### config.mk
export PLATFORM = ihp-sg13g2
export DESIGN_NAME = uart_rx_mem
export DESIGN_NICKNAME = d
export VERILOG_FILES = /design/src/rtl/uart_rx_mem.sv
export SDC_FILE = /design/constraint.sdc
export NUM_CORES = 1
export LEC_CHECK = 0
export BUFFER_PORTS_ARGS = -buffer_cell sg13g2_buf_2
export CAP_MARGIN = 20
export CORE_ASPECT_RATIO = 0.75
export CORE_MARGIN = 22
export CORE_UTILIZATION = 30
export CTS_CLUSTER_DIAMETER = 60
export DETAILED_ROUTE_END_ITERATION = 10
export PLACE_DENSITY = 0.6
export SLEW_MARGIN = 20
export SYNTH_ARGS = -nofsm -noshare
export SYNTH_HDL_FRONTEND = slang
export SYNTH_SLANG_ARGS = --single-unit
### constraint.sdc
create_clock -name clk -period 1.5 [get_ports clk]
set_input_delay 0.45 -clock clk [delete_from_list [all_inputs] [get_ports clk]]
set_output_delay 0.45 -clock clk [all_outputs]
set_load 0.005 [all_outputs]
### src/rtl/uart_rx_mem.sv
// Memory-mapped 8N1 UART receiver with a small byte FIFO read over the dmem bus.
// Word 0 pops received bytes, word 1 reports status and clears sticky errors (W1C).
module uart_rx_mem #(
    parameter int CLKS_PER_BIT = 1250,
    parameter int FIFO_AW      = 2
) (
    input  logic        clk,
    input  logic        rst,
    input  logic        rx,
    input  logic [3:0]  writeb,
    input  logic        read,
    input  logic [5:0]  addr,
    input  logic [31:0] wdata,
    output logic [31:0] rdata,
    output logic        rx_ready
);
    localparam int CW = $clog2(CLKS_PER_BIT);
    localparam int DEPTH = 2 ** FIFO_AW;
    localparam logic [CW-1:0] CNT_END  = CW'(CLKS_PER_BIT - 1);
    localparam logic [CW-1:0] CNT_HALF = CW'(CLKS_PER_BIT / 2 - 1);

    // state   | meaning
    // IDLE    | line idle, waiting for a falling edge
    // START   | waiting for start-bit centre to confirm it is not a glitch
    // DATA    | sampling 8 data bits at their centres, LSB first
    // STOP    | sampling stop bit; push on 1, framing error on 0
    // BREAK   | line held low after a bad stop bit, wait for it to go high
    typedef enum logic [2:0] {S_IDLE, S_START, S_DATA, S_STOP, S_BREAK} state_t;

    state_t state, state_d;
    logic sync1, rx_s;
    logic [CW-1:0] cnt;
    logic [2:0] bit_idx;
    logic [7:0] sh;
    logic shift_en, push_req, fe_set;

    logic [7:0] mem [DEPTH];
    logic [FIFO_AW:0] wptr, rptr;
    logic empty, full, pop, push, ovr_set, st_wr;
    logic overrun, frame_err;
    logic unused_bits;

    assign unused_bits = ^{wdata[31:4], wdata[1:0], writeb[3:1]};

    always_ff @(posedge clk or posedge rst) begin
        if (rst) begin
            sync1 <= 1'b1;
            rx_s  <= 1'b1;
        end else begin
            sync1 <= rx;
            rx_s  <= sync1;
        end
    end

    always_ff @(posedge clk or posedge rst) begin
        if (rst) state <= S_IDLE;
        else     state <= state_d;
    end

    always_comb begin
        state_d  = state;
        shift_en = 1'b0;
        push_req = 1'b0;
        fe_set   = 1'b0;
        case (state)
            S_IDLE:  if (!rx_s) state_d = S_START;
            S_START: if (cnt == CNT_HALF) state_d = rx_s ? S_IDLE : S_DATA;
            S_DATA: begin
                if (cnt == CNT_END) begin
                    shift_en = 1'b1;
                    if (bit_idx == 3'd7) state_d = S_STOP;
                end
            end
            S_STOP: begin
                if (cnt == CNT_END) begin
                    if (rx_s) begin
                        push_req = 1'b1;
                        state_d  = S_IDLE;
                    end else begin
                        fe_set  = 1'b1;
                        state_d = S_BREAK;
                    end
                end
            end
            S_BREAK: if (rx_s) state_d = S_IDLE;
            default: state_d = S_IDLE;
        endcase
    end

    always_ff @(posedge clk or posedge rst) begin
        if (rst) begin
            cnt     <= '0;
            bit_idx <= '0;
            sh      <= '0;
        end else begin
            if (state_d != state || state == S_IDLE || state == S_BREAK) cnt <= '0;
            else if (cnt == CNT_END)                                     cnt <= '0;
            else                                                         cnt <= cnt + CW'(1);
            if (state_d != state) bit_idx <= '0;
            else if (shift_en)    bit_idx <= bit_idx + 3'd1;
            if (shift_en) sh <= {rx_s, sh[7:1]};
        end
    end

    // Pointer MSB distinguishes full from empty when the index bits match.
    assign empty    = (wptr == rptr);
    assign full     = (wptr[FIFO_AW] != rptr[FIFO_AW]) &&
                      (wptr[FIFO_AW-1:0] == rptr[FIFO_AW-1:0]);
    assign pop      = read && (addr == 6'd0) && !empty;
    assign push     = push_req && (!full || pop);
    assign ovr_set  = push_req && full && !pop;
    assign st_wr    = writeb[0] && (addr == 6'd1);
    assign rx_ready = !empty;

    always_ff @(posedge clk) begin
        if (push) mem[wptr[FIFO_AW-1:0]] <= sh;
    end

    always_ff @(posedge clk or posedge rst) begin
        if (rst) begin
            wptr      <= '0;
            rptr      <= '0;
            overrun   <= 1'b0;
            frame_err <= 1'b0;
            rdata     <= '0;
        end else begin
            if (push) wptr <= wptr + 1'b1;
            if (pop)  rptr <= rptr + 1'b1;
            overrun   <= ovr_set | (overrun   & ~(st_wr & wdata[2]));
            frame_err <= fe_set  | (frame_err & ~(st_wr & wdata[3]));
            if (read) begin
                case (addr)
                    6'd0:    rdata <= empty ? 32'd0 : {23'd0, 1'b1, mem[rptr[FIFO_AW-1:0]]};
                    6'd1:    rdata <= {28'd0, frame_err, overrun, full, !empty};
                    default: rdata <= 32'd0;
                endcase
            end
        end
    end
endmodule
### ihp-sg13g2_excerpts/config.mk
# Some lines of ihp-sg13g2/config.mk
# A value set with ?= is a default, which the design's own settings replace.
export DONT_USE_CELLS += \
sg13g2_lgcp_1 \
sg13g2_sighold \
sg13g2_slgcp_1 \
sg13g2_dfrbp_2
export MIN_ROUTING_LAYER    ?= Metal2
export MAX_ROUTING_LAYER    ?= Metal5
### ihp-sg13g2_excerpts/tech.lef
# Some lines of ihp-sg13g2/lef/sg13g2_tech.lef
LAYER Metal1
  TYPE ROUTING ;
  DIRECTION HORIZONTAL ;
  PITCH 0.42 ;
  WIDTH 0.16 ;
END Metal1
LAYER Metal2
  TYPE ROUTING ;
  DIRECTION VERTICAL ;
  PITCH 0.48 ;
  WIDTH 0.20 ;
END Metal2
LAYER Metal3
  TYPE ROUTING ;
  DIRECTION HORIZONTAL ;
  PITCH 0.42 ;
  WIDTH 0.20 ;
END Metal3
LAYER Metal4
  TYPE ROUTING ;
  DIRECTION VERTICAL ;
  PITCH 0.48 ;
  WIDTH 0.20 ;
END Metal4
LAYER Metal5
  TYPE ROUTING ;
  DIRECTION HORIZONTAL ;
  PITCH 0.42 ;
  WIDTH 0.20 ;
END Metal5
# Some lines of ihp-sg13g2/lef/sg13g2_stdcell.lef
SITE CoreSite
  CLASS CORE ;
  SIZE 0.48 BY 3.78 ;
END CoreSite
### ihp-sg13g2_excerpts/setRC.tcl
# Some lines of ihp-sg13g2/setRC.tcl
# kohm/um and pF/um, for estimates until the routed wires are extracted.
set_layer_rc -layer Metal2 -resistance 2.53519E-03 -capacitance 1.69121E-04
set_layer_rc -layer Metal3 -resistance 1.54329E-03 -capacitance 1.82832E-04
set_layer_rc -layer Metal4 -resistance 6.31424E-04 -capacitance 1.66454E-04
set_layer_rc -layer Metal5 -resistance 6.84051E-04 -capacitance 8.57431E-05
set_wire_rc -signal -resistance 2.07259E-03 -capacitance 1.73072E-04
set_wire_rc -clock -resistance 2.48603E-03 -capacitance 1.44812E-04
### ihp-sg13g2_excerpts/cells.lib
/* Excerpt of the cell library that the flow read, with its values unchanged. It holds, for a
   selection of cell families, the type with the most total area after synthesis of run 1. It also
   covers part of the worst setup path after synthesis of run 1. Delay tables are given for some
   arcs of that path, cut to the rows and columns near its slews and loads. Where several tables fit
   an arc's edges, the slowest sets its delay; tables that set no delay on this path are left out.
   The other tables are samples, cut to their first index points. Everything else is left out. */
/* ihp-sg13g2/lib/sg13g2_stdcell_typ_1p20V_25C.lib */
library (sg13g2_stdcell_typ_1p20V_25C) {
  delay_model : table_lookup;
  capacitive_load_unit (1,pf);
  leakage_power_unit : "1pW";
  time_unit : "1ns";
  voltage_unit : "1V";
  nom_temperature : 25;
  nom_voltage : 1.2;
  operating_conditions (sg13g2_stdcell_typ_1p20V_25C) {
    process : 1;
    temperature : 25;
    voltage : 1.2;
  }
  power_lut_template (POWER_7x7ds1) {
    variable_1 : input_transition_time;
    variable_2 : total_output_net_capacitance;
  }
  lu_table_template (TIMING_DELAY_7x7ds1) {
    variable_1 : input_net_transition;
    variable_2 : total_output_net_capacitance;
  }
  power_lut_template (passive_POWER_7x1ds1) {
    variable_1 : input_transition_time;
  }
  cell (sg13g2_and4_1) {
    area : 14.5152;
    pin (X) {
      direction : "output";
      function : "(A*B*C*D)";
      max_capacitance : 0.3;
      timing () {
        related_pin : "C";
        timing_sense : positive_unate;
        timing_type : combinational;
        cell_rise (TIMING_DELAY_7x7ds1) {
          index_1 ("0.0186, 0.0966, 0.174");
          index_2 ("0.001, 0.0234, 0.039");
          values ( \
            "0.135677, 0.218892, 0.264012", \
            "0.163985, 0.247489, 0.292928", \
            "0.185561, 0.270213, 0.315775" \
          );
        }
      }
    }
    pin (A) {
      direction : "input";
      capacitance : 0.00236977;
    }
    pin (B) {
      direction : "input";
      capacitance : 0.00249579;
    }
    pin (C) {
      direction : "input";
      capacitance : 0.00249119;
    }
    pin (D) {
      direction : "input";
      capacitance : 0.00249915;
    }
  }
  cell (sg13g2_buf_1) {
    area : 7.2576;
    cell_leakage_power : 110.317;
    pin (X) {
      direction : "output";
      function : "A";
      max_capacitance : 0.3;
    }
    pin (A) {
      direction : "input";
      capacitance : 0.00226339;
    }
  }
  cell (sg13g2_buf_8) {
    area : 23.5872;
    pin (X) {
      direction : "output";
      function : "A";
      max_capacitance : 2.4;
      timing () {
        related_pin : "A";
        timing_sense : positive_unate;
        timing_type : combinational;
        cell_rise (TIMING_DELAY_7x7ds1) {
          index_1 ("0.0186, 0.0966");
          index_2 ("0.001, 0.1872");
          values ( \
            "0.0558704, 0.128711", \
            "0.0936785, 0.167695" \
          );
        }
      }
    }
    pin (A) {
      direction : "input";
      capacitance : 0.00856578;
    }
  }
  cell (sg13g2_dfrbpq_1) {
    area : 48.9888;
    cell_leakage_power : 510.516;
    pin (Q) {
      direction : "output";
      function : "IQ";
      max_capacitance : 0.3;
    }
    pin (CLK) {
      direction : "input";
      capacitance : 0.00276968;
      internal_power () {
        rise_power (passive_POWER_7x1ds1) {
          index_1 ("0.0186, 0.0966");
          values ( \
            "0.0110468, 0.0106605" \
          );
        }
      }
    }
    pin (D) {
      direction : "input";
      capacitance : 0.00141962;
    }
    pin (RESET_B) {
      direction : "input";
      capacitance : 0.00508666;
    }
    ff (IQ,IQN) {
      clear : "RESET_B'";
      clocked_on : "CLK";
      next_state : "D";
    }
  }
  cell (sg13g2_mux2_1) {
    area : 18.144;
    cell_leakage_power : 246.339;
    pin (X) {
      direction : "output";
      function : "(!S*A0)+(S*A1)";
      max_capacitance : 0.3;
      timing () {
        related_pin : "S";
        timing_sense : negative_unate;
        timing_type : combinational;
        when : "(A0 * !A1)";
        cell_fall (TIMING_DELAY_7x7ds1) {
          index_1 ("0.0186, 0.0966, 0.174");
          index_2 ("0.001, 0.0234");
          values ( \
            "0.138607, 0.204684", \
            "0.171992, 0.237997", \
            "0.193266, 0.259153" \
          );
        }
      }
      internal_power () {
        related_pin : "S";
        rise_power (POWER_7x7ds1) {
          index_1 ("0.0186, 0.0966, 0.174");
          index_2 ("0.001, 0.0234, 0.039");
          values ( \
            "0.00907677, 0.00945737, 0.00948487", \
            "0.00898543, 0.00934673, 0.00940513", \
            "0.00895423, 0.00924473, 0.00930633" \
          );
        }
      }
    }
    pin (A0) {
      direction : "input";
      capacitance : 0.00278055;
    }
    pin (A1) {
      direction : "input";
      capacitance : 0.00288461;
    }
    pin (S) {
      direction : "input";
      capacitance : 0.00505031;
    }
  }
  cell (sg13g2_nand2b_1) {
    area : 9.072;
    pin (Y) {
      direction : "output";
      function : "!(!A_N*B)";
      max_capacitance : 0.3;
      timing () {
        related_pin : "A_N";
        timing_sense : positive_unate;
        timing_type : combinational;
        cell_rise (TIMING_DELAY_7x7ds1) {
          index_1 ("0.0966, 0.174");
          index_2 ("0.001, 0.0234");
          values ( \
            "0.0854411, 0.151485", \
            "0.106475, 0.173123" \
          );
        }
      }
    }
    pin (A_N) {
      direction : "input";
      capacitance : 0.00224218;
    }
    pin (B) {
      direction : "input";
      capacitance : 0.00302537;
    }
  }
}
# The excerpt's cells in the synthesized netlist of run 1
[synth_cells_by_type]
columns = ["lib_cell", "count", "total_area_um2"]
rows = [
  ["dfrbpq_1", 76, 3723.1],
  ["mux2_1", 39, 707.6],
  ["buf_1", 27, 196.0],
  ["nand2b_1", 7, 63.5],
  ["buf_8", 2, 47.2],
  ["and4_1", 1, 14.5],
  ["types not in the excerpt (28)", 164, 1855.9],
  ["total", 316, 6607.9],
]

# Slew, load and delay along the worst setup path after synthesis of run 1
# No wires, ideal clock.
[synth_launch]
kind = "input to register"
port_arrival_ns = 0.4500
[synth_path_arcs]
columns = ["lib_cell", "arc", "edge_in_out", "in_slew_ns", "fanout", "output_load_pF", "arc_delay_ns", "t_out_ns"]
rows = [
  ["or4_1", "A to X", "fall to fall", 0.0000, 3, 0.0079, 0.2068, 0.6568],
  ["nor4_1", "D to Y", "fall to rise", 0.0576, 2, 0.0053, 0.1350, 0.7917],
  ["nand2b_1", "A_N to Y", "rise to rise", 0.1530, 5, 0.0147, 0.1414, 0.9331],
  ["and4_1", "C to X", "rise to rise", 0.0776, 1, 0.0087, 0.1858, 1.1190],
  ["buf_8", "A to X", "rise to rise", 0.0616, 8, 0.0408, 0.0924, 1.2113],
  ["mux2_1", "S to X", "rise to fall", 0.0354, 1, 0.0014, 0.1470, 1.3584],
]
[synth_path_end]
arrival_time_ns = 1.3584
t_required_ns = 1.3780
slack_ns = 0.0196

==> results of run 1 <==
registers in the layout (all words and copies together), names as in the netlist:
signal and flops:
mem 32, cnt 11, rdata 9, sh 8
bit_idx 3, rptr 3, state 3, wptr 3
frame_err 1, overrun 1, rx_s 1, sync1 1
critical path: stages (launching register included):
cell and delay [ns]:
dfrbpq_1 0.22, xor2_1 0.14, nor3_2 0.15, inv_1 0.07
buf_2 0.09
metal layers:
| layer | GRT usage | vias up | wire, um |
|---|---|---|---|
| Metal5 | 0 | - | 0 |
| Metal3 | 0.0722 | 2 | 5310 |
| Metal2 | 0.101 | 1099 | 5850 |
| Metal4 | 0 | 0 | 5 |
| Metal1 | - | 1309 | - |
power groups by stage:
| stage | Combinational (mW) | Sequential [mW] | Clock (mW) |
|---|---|---|---|
| 6_report | 0.396 | 2.95 | 2.27 |
| 3_3_place_gp | 0.381 | 2.97 | 0 |
| 5_1_grt | 0.433 | 2.96 | 2.38 |
| 2_1_floorplan | 0.317 | 2.96 | 0 |
| 3_5_place_dp | 0.388 | 2.97 | 0 |
| 4_1_cts | 0.391 | 2.95 | 2.30 |
cells in the final DEF, fill, tap and decap left out, drive strengths merged, types with 14 or more instances in the layout:
master,netlist,routed
buf,32,78
dfrbpq,76,76
inv,16,20
mux2,39,39
nand2,17,17
nor2,15,15
nor3,14,14
tiehi,1,32
tielo,1,23
final cells by class:
class,instances,area share
Clock buffer,17,0.0930
Clock inverter,4,0.00270
Inverter,16,0.0108
Multi-Input combinational cell,190,0.312
Sequential cell,76,0.462
Tie cell,55,0.0496
Timing Repair Buffer,61,0.0698
final timing paths:
| kind | startpoint | endpoint | cells after the start |
|---|---|---|---|
| worst max-delay path | wptr[0]$_DFFE_PP0P_ | rx_ready | 4 |
| worst min-delay path | sync1$_DFF_PP1_ | rx_s$_DFF_PP1_ | 0 |
| worst max register to register | cnt[3]$_DFF_PP0_ | mem[0][0]$_DFFE_PP_ | 6 |
| worst min register to register | sync1$_DFF_PP1_ | rx_s$_DFF_PP1_ | 0 |
| max in group asynchronous | rst | cnt[8]$_DFF_PP0_ | 5 |
| min in group asynchronous | rst | rx_s$_DFF_PP1_ | 2 |
per-stage QoR:
stage           util  setup slack (ns)  power, mW
2_1_floorplan      -            0.0197       3.27
3_3_place_gp   0.341            -0.196       3.35
3_5_place_dp   0.341            -0.220       3.36
4_1_cts        0.378            0.0413       5.64
5_1_grt        0.378            0.0103       5.77
6_report       0.378            0.0888       5.61
cells by family (layout without fill, tap and decap cells):
kind of cell,after synthesis,after routing,synth area share
compound gates,32,32,0.0494
xor+xnor,20,20,0.0439
buf+inv,48,98,0.0557
flops,76,76,0.563
mux,47,47,0.153
other cells,2,55,0.00220
simple gates,91,91,0.132
what timing repair did:
action                                  CTS  global route
resized for setup                         1             1
endpoints found under the setup margin    1             1
hold endpoints to repair                  0             0
==> results.py, run 1 <==
metrics = {
    "route": {
        "vias_per_cell": 5.75,
        "drt_iter0_drc": 85,
        "drc": 0,
        "via_count": 2410,
        "route.antenna.remaining_nets": 0,
        "wl_per_cell_um": 26.6,
        "drt_first_pass_iters": 4,
        "wl_mm": 11.2,
    },
    "floorplan": {
        "rows": 33,
        "core_area_mm2": 0.0213,
        "nWellTaps": 0,
        "start_util": 0.310,
        "boundaryPins": 79,
        "die-area_mm2": 0.0372,
        "die-width_um": 215,
        "die_h_um": 173,
    },
    "global_route": {
        "grt_pass1_vias": 2606,
        "grt_usage": 0.0424,
        "antenna_found_initial": 0,
        "grt_pass1_wl_mm": 17.4,
        "grt_overflow": 0,
        "grt_max_degree": 17,
    },
    "placement": {
        "dp_cells": 398,
        "dp_hpwl_mm": 8.51,
        "dpl_cell_area_mm2": 0.00727,
        "port_buffers": 22,
        "gp_congestion": 0.476,
    },
    "final_layout": {
        "multi_input_area_mm2": 0.00251,
        "area_growth_pct": 21.9,
        "drive_gt1_frac": 0.136,
        "antenna_cells": 0,
        "final_nets": 463,
        "instances_no_fill": 419,
        "regArea_mm2": 0.00372,
        "design_area_mm2": 0.00805,
        "fill_cells": 1297,
    },
    "timing": {
        "setup_tns_ns": 0,
        "finalHoldViolCount": 0,
        "fin_crit_ns": 1.41,
        "fin_hold_ws_ns": 0.191,
        "drv_fanout": 1,
        "slew_headroom": 0.853,
        "finClkSkew_ns": 0.00404,
        "period_share": 0.941,
        "tightest_slew_ns": 0.368,
        "fmax_ghz": 0.709,
        "rsz0062_at_grt": "no",
        "setup_violations": 0,
        "maxSlewViolCount": 0,
    },
    "power_and_ir_drop": {
        "combPwrFrac": 0.070,
        "p_leak_nw": 880,
        "clockPowerShare": 0.404,
        "p_per_area_mw_per_mm2": 697,
        "pwr-share-seq": 0.526,
        "p_sw_frac": 0.162,
        "power.switching_uw": 910,
        "vdd_drop_max_mv": 6.08,
        "p_int_mw": 4.70,
    },
    "logic_synthesis": {
        "yosys_warnings": 1,
        "synthDistinctLibCells": 34,
        "synth_most_common_cell": "dfrbpq_1",
        "synth_top_flop_cell": "dfrbpq_1",
        "syn_avg_cell_area_um2": 20.9,
        "yosysTopAreaCell": "dfrbpq_1",
        "yosys-top-cells-count": "dfrbpq_1 (76), mux2_1 (39), buf_1 (27)",
        "synthCells": 316,
        "ys_seq_area_frac": 0.563,
        "yosys.area.top_type_share": 0.563,
        "yosys-top-cells-area": "dfrbpq_1 (56%), mux2_1 (11%), mux4_1 (4.6%)",
        "ys_seq_elements": 76,
        "synth_area_mm2": 0.00661,
    },
    "setup_path": {
        "cp-end-kind": "output pin",
        "regToRegSetupSlack_ns": 0.11,
        "worstSetupPathType": "reg -> out",
        "cp.required_ns": 1.05,
        "worstPathArrival_ns": 0.96,
        "path_max_fanout": 4,
        "startpoint_type": "register",
    },
    "clocking": {
        "ctsLongestPathBuffers": 2,
        "cts_tree": "built",
        "postCtsSetupRepairBufs": 0,
        "cts_max_level": 4,
        "cts_hold_buffers": 0,
        "cts_buffers": 17,
        "cts.clk_slew.worst_paths_ns": 0.03,
        "cts_root_buffer": "buf_8",
        "numClockSinks": 76,
        "insertion_delay_ns": 0.29,
    },
    "status": {
        "status": "complete, but fails checks",
        "violations": "fanout limit",
    },
    "run": {
        "cap_violations": 0,
    },
    "worst_hold_path": {
        "hold_class": "reg -> reg",
    },
}
No activity file was read; power rests on OpenSTA's default activity.
==> inputs of run 2 (changes only) <==
RECOVER_POWER = 25   (was not set)
==> run 2 against run 1 <==
  * The run still ends with fanout limit unresolved
  * Final cell count stayed put
  * First-iteration DRC count is 1.2% lower
  * Worst hold slack barely moved
  * Setup slack better by 0.0014 ns
  * Sequential power is essentially flat
  * Sequential cell count unchanged
  * Die area unchanged
  * Via count is essentially flat
==> results.py, run 2 (same netlist as run 1, synthesis figures left out) <==
metrics = {
    "status": {
        "status": "complete, but fails checks",
        "violations": "fanout limit",
    },
    "global_route": {
        "grt_overflow": 0,
        "use_metal4": 0,
        "gr-usage-metal2": 0.101,
        "grt.busiest_layer": "Metal2",
        "antenna_found_initial": 0,
        "grt_max_degree": 17,
        "use_metal3": 0.0722,
        "grt_usage": 0.0424,
        "grt_pass1_wl_mm": 17.4,
        "grt_pass1_vias": 2606,
    },
    "final_layout": {
        "layout_commonest_cell": "dfrbpq_1",
        "fill_cells": 1301,
        "multi_input_area_mm2": 0.00251,
        "instances_no_fill": 419,
        "drive_gt1_frac": 0.126,
        "final_cell_mix": "dfrbpq_1 (75), mux2_1 (39), tiehi (32), buf_1 (31), buf_2 (25)",
        "final_nets": 463,
        "area_growth_pct": 21.6,
        "regArea_mm2": 0.00372,
        "largest_reg_flops": 32,
        "antenna_cells": 0,
        "post-route-util": 0.377,
    },
    "power_and_ir_drop": {
        "p_leak_nw": 880,
        "vdd_drop_max_mv": 6.08,
        "p_per_area_mw_per_mm2": 698,
    },
    "setup_path": {
        "path_max_fanout": 4,
        "regToRegSetupSlack_ns": 0.11,
        "cp-end-kind": "output pin",
        "critical_path.top_delay_family": "flip-flops",
        "cp.required_ns": 1.05,
        "worstPathArrival_ns": 0.96,
        "crit_slowest_cell": "dfrbpq_1",
        "crit_path_cell_trace": "xor2_1 -> nor3_2 -> inv_1 -> buf_2",
        "startpoint_type": "register",
        "worstSetupPathType": "reg -> out",
        "path_buf_inv": 2,
        "cpPeakStageDelay_ns": 0.22,
    },
    "timing": {
        "finalHoldViolCount": 0,
        "fmax_ghz": 0.709,
        "setup_violations": 0,
        "slew_headroom": 0.853,
        "drv_fanout": 1,
        "fin_hold_ws_ns": 0.191,
        "period_share": 0.940,
        "finClkSkew_ns": 0.00404,
        "rsz0062_at_grt": "no",
        "setup_tns_ns": 0,
        "fin_crit_ns": 1.41,
        "maxSlewViolCount": 0,
        "tightest_slew_ns": 0.369,
        "setup_slack_ns": 0.0902,
    },
    "clocking": {
        "postCtsSetupRepairBufs": 0,
        "cts_buffers": 17,
        "insertion_delay_ns": 0.29,
        "numClockSinks": 76,
        "cts_tree": "built",
        "cts.clk_slew.worst_paths_ns": 0.03,
        "cts_root_buffer": "buf_8",
        "ctsLongestPathBuffers": 2,
        "cts_resized": 1,
        "cts_max_level": 4,
        "cts_hold_buffers": 0,
    },
    "floorplan": {
        "rows": 33,
        "die_h_um": 173,
        "core_area_mm2": 0.0213,
        "die-area_mm2": 0.0372,
        "nWellTaps": 0,
        "die-width_um": 215,
        "boundaryPins": 79,
        "start_util": 0.310,
    },
    "placement": {
        "preCtsSetupSlack_ns": -0.220,
        "dp_hpwl_mm": 8.51,
        "dp_cells": 398,
        "port_buffers": 22,
        "gp_congestion": 0.476,
    },
    "route": {
        "drt_first_pass_iters": 4,
        "drt_iter0_drc": 84,
        "wl_mm": 11.1,
        "drc": 0,
        "wl_per_cell_um": 26.6,
        "route.antenna.remaining_nets": 0,
        "via_count": 2411,
        "vias_per_cell": 5.75,
    },
    "run": {
        "cap_violations": 0,
    },
    "worst_hold_path": {
        "hold_class": "reg -> reg",
    },
}
==> run 2: worst reg2reg max path, stage by stage (launching register included) <==
cell and delay (ns):
dfrbpq_1 0.19, nand2b_2 0.12, or4_1 0.24, nor4_2 0.21, and4_1 0.23, buf_8 0.11
mux2_1 0.16
==> run 2: worst paths after layout <==
path	from	end	cells past startpoint
hold reg to reg	sync1$_DFF_PP1_	rx_s$_DFF_PP1_	0
max in group asynchronous	rst	cnt[8]$_DFF_PP0_	5
min in group asynchronous	rst	rx_s$_DFF_PP1_	2
setup / recovery	wptr[0]$_DFFE_PP0P_	rx_ready	4
setup reg to reg	cnt[3]$_DFF_PP0_	mem[0][0]$_DFFE_PP_	6
hold / removal	sync1$_DFF_PP1_	rx_s$_DFF_PP1_	0
==> run 2: stage by stage <==
step	cell area (um^2)	total power, mW
detailed placement	7270	3.36
finish	8030	5.61
floorplan	6990	3.27
CTS	8050	5.64
global placement	7270	3.35
global route	8030	5.77
==> run 2: layout make-up <==
type | instances | share of cell area
sequential | 76 | 0.464
multi-input combinational | 190 | 0.312
clock inverter | 4 | 0.00271
inverter | 16 | 0.0108
clock buffer | 17 | 0.0933
timing repair buffer | 61 | 0.0675
tie | 55 | 0.0497
==> run 2: power breakdown <==
group	switching, mW	internal, mW	total, mW
Combinational	0.169	0.223	0.392
Clock	0.665	1.60	2.27
Sequential	0.0747	2.87	2.95
==> run 2: routing by layer <==
metal | part of all wire | up-vias | routed length (um)
Metal1 | - | 1308 | -
Metal2 | 0.52 | 1099 | 5850
Metal3 | 0.47 | 4 | 5290
Metal4 | 0.00063 | 0 | 7
Metal5 | 0 | - | 0
==> inputs of run 3 (changes only) <==
==> constraint.sdc (replaced) <==
create_clock -name clk -period 1.5 [get_ports clk]
set_input_delay 0.075 -clock clk [delete_from_list [all_inputs] [get_ports clk]]
set_output_delay 0.075 -clock clk [all_outputs]
set_load 0.005 [all_outputs]
==> run 3 against run 2 <==
  * The flow still finishes with violations (fanout limit)
  * Clock skew rose by 0.012 ns
  * Sequential cell count unchanged
  * Setup slack lost 0.0091 ns
  * Final area fell by 0.99%
  * Largest cell class unchanged
  * Highest routed layer unchanged
==> results.py, run 3 (same netlist as run 1, synthesis figures left out) <==
metrics = {
    "clocking": {
        "cts_tree": "built",
        "cts_buffers": 17,
        "cts_root_buffer": "buf_8",
        "insertion_delay_ns": 0.30,
        "cts_max_level": 4,
        "cts.clk_slew.worst_paths_ns": 0.03,
        "ctsLongestPathBuffers": 2,
        "numClockSinks": 76,
    },
    "route": {
        "drt_first_pass_iters": 4,
        "wl_metal2_mm": 5.84,
        "drc": 0,
        "route.antenna.remaining_nets": 0,
        "wl_per_cell_um": 27.3,
        "drt_iter0_drc": 73,
        "via_count": 2386,
        "vias_per_cell": 5.81,
        "wl_mm": 11.2,
        "wl_metal3_mm": 5.28,
        "route.metal4.wl_um": 84,
    },
    "run": {
        "cap_violations": 0,
    },
    "floorplan": {
        "die_h_um": 173,
        "rows": 33,
        "die-area_mm2": 0.0372,
        "nWellTaps": 0,
        "core_area_mm2": 0.0213,
        "start_util": 0.310,
        "boundaryPins": 79,
        "die-width_um": 215,
    },
    "timing": {
        "slew_headroom": 0.852,
        "fmax_ghz": 0.705,
        "setup_violations": 0,
        "tightest_slew_ns": 0.371,
        "setup_slack_ns": 0.0811,
        "setup_tns_ns": 0,
        "fin_crit_ns": 1.42,
        "period_share": 0.946,
        "maxSlewViolCount": 0,
        "finalHoldViolCount": 0,
        "drv_fanout": 1,
        "rsz0062_at_grt": "no",
        "finClkSkew_ns": 0.0159,
    },
    "global_route": {
        "grt_pass1_vias": 2581,
        "grt_overflow": 0,
        "grt_max_degree": 17,
        "grt_usage": 0.0423,
        "antenna_found_initial": 0,
        "grt_pass1_wl_mm": 17.3,
    },
    "setup_path": {
        "path_max_fanout": 6,
        "cp-end-kind": "register",
        "regToRegSetupSlack_ns": 0.08,
        "startpoint_type": "register",
        "worstSetupPathType": "reg -> reg",
        "reg2regPathDepth": 6,
        "cp.required_ns": 1.68,
        "worstPathArrival_ns": 1.59,
    },
    "worst_hold_path": {
        "whs_path_depth": 3,
        "hold_class": "in -> reg",
    },
    "placement": {
        "preCtsSetupSlack_ns": 0.0829,
        "dp_hpwl_mm": 8.45,
        "dpl_cell_area_mm2": 0.00713,
        "gp_congestion": 0.472,
        "port_buffers": 22,
    },
    "power_and_ir_drop": {
        "p_leak_nw": 885,
        "finalPower_mw": 5.60,
        "vdd_drop_max_mv": 9.33,
        "p_per_area_mw_per_mm2": 704,
    },
    "final_layout": {
        "design_area_mm2": 0.00795,
        "post-route-util": 0.373,
        "antenna_cells": 0,
        "final_cell_mix": "dfrbpq_1 (76), mux2_1 (39), tiehi (32), buf_2 (25), buf_1 (24)",
        "drive_gt1_frac": 0.119,
        "largest_reg_flops": 32,
        "final_nets": 455,
        "area_growth_pct": 20.4,
        "layout_commonest_cell": "dfrbpq_1",
    },
    "status": {
        "status": "complete, but fails checks",
        "violations": "fanout limit",
    },
}
run 3: where the power goes:
group | internal, mW | switching [mW]
combinational | 0.221 | 0.168
sequential | 2.87 | 0.0717
clock | 1.60 | 0.667
total | 4.70 | 0.907
run 3: area by class of cell:
type / count / area [um^2]
clock buffer: 17 / 749
clock inverter: 4 / 21.8
fill: 1306 / 13400
inverter: 16 / 87.1
multi-input combinational: 190 / 2500
sequential: 76 / 3720
tie: 55 / 399
timing repair buffer: 53 / 472
run 3: path summary, 6_finish.rpt:
check | from | end
worst max-delay path | cnt[9]$_DFF_PP0_ | mem[1][2]$_DFFE_PP_
worst min-delay path | addr[0] | rdata[2]$_DFFE_PP0P_
worst max register to register | cnt[9]$_DFF_PP0_ | mem[1][2]$_DFFE_PP_
worst min register to register | sync1$_DFF_PP1_ | rx_s$_DFF_PP1_
max in group asynchronous | rst | rdata[5]$_DFFE_PP0P_
min in group asynchronous | rst | wptr[0]$_DFFE_PP0P_
run 3: layer usage:
metal	global-route usage	up-vias	part of all wire
Metal1	-	1288	-
Metal2	0.0999	1083	0.52
Metal3	0.0725	15	0.47
Metal4	0	0	0.0075
Metal5	0	-	0
run 3: critical path, stage by stage (launching register included):
cell,delay [ns]
dfrbpq_1,0.21
nand2b_1,0.13
or3_1,0.22
nor4_1,0.25
nand3_1,0.17
buf_2,0.17
mux2_1,0.16
run 3: metrics by stage:
stage / hold WS, ns / cells
6_report: 0.0376 / 411
5_1_grt: 0.00711 / 411
4_1_cts: 0.00910 / 408
3_5_place_dp: 0.186 / 386
3_3_place_gp: 0.185 / 386
2_1_floorplan: 0.126 / 369
run 3: timing repair:
action | 4_1_cts | 5_1_grt
hold endpoints to repair | 1 | 2
setup endpoints to repair | 0 | 2
setup buffers | 0 | 2
hold buffers | 1 | 1
gates resized for setup | 0 | 1
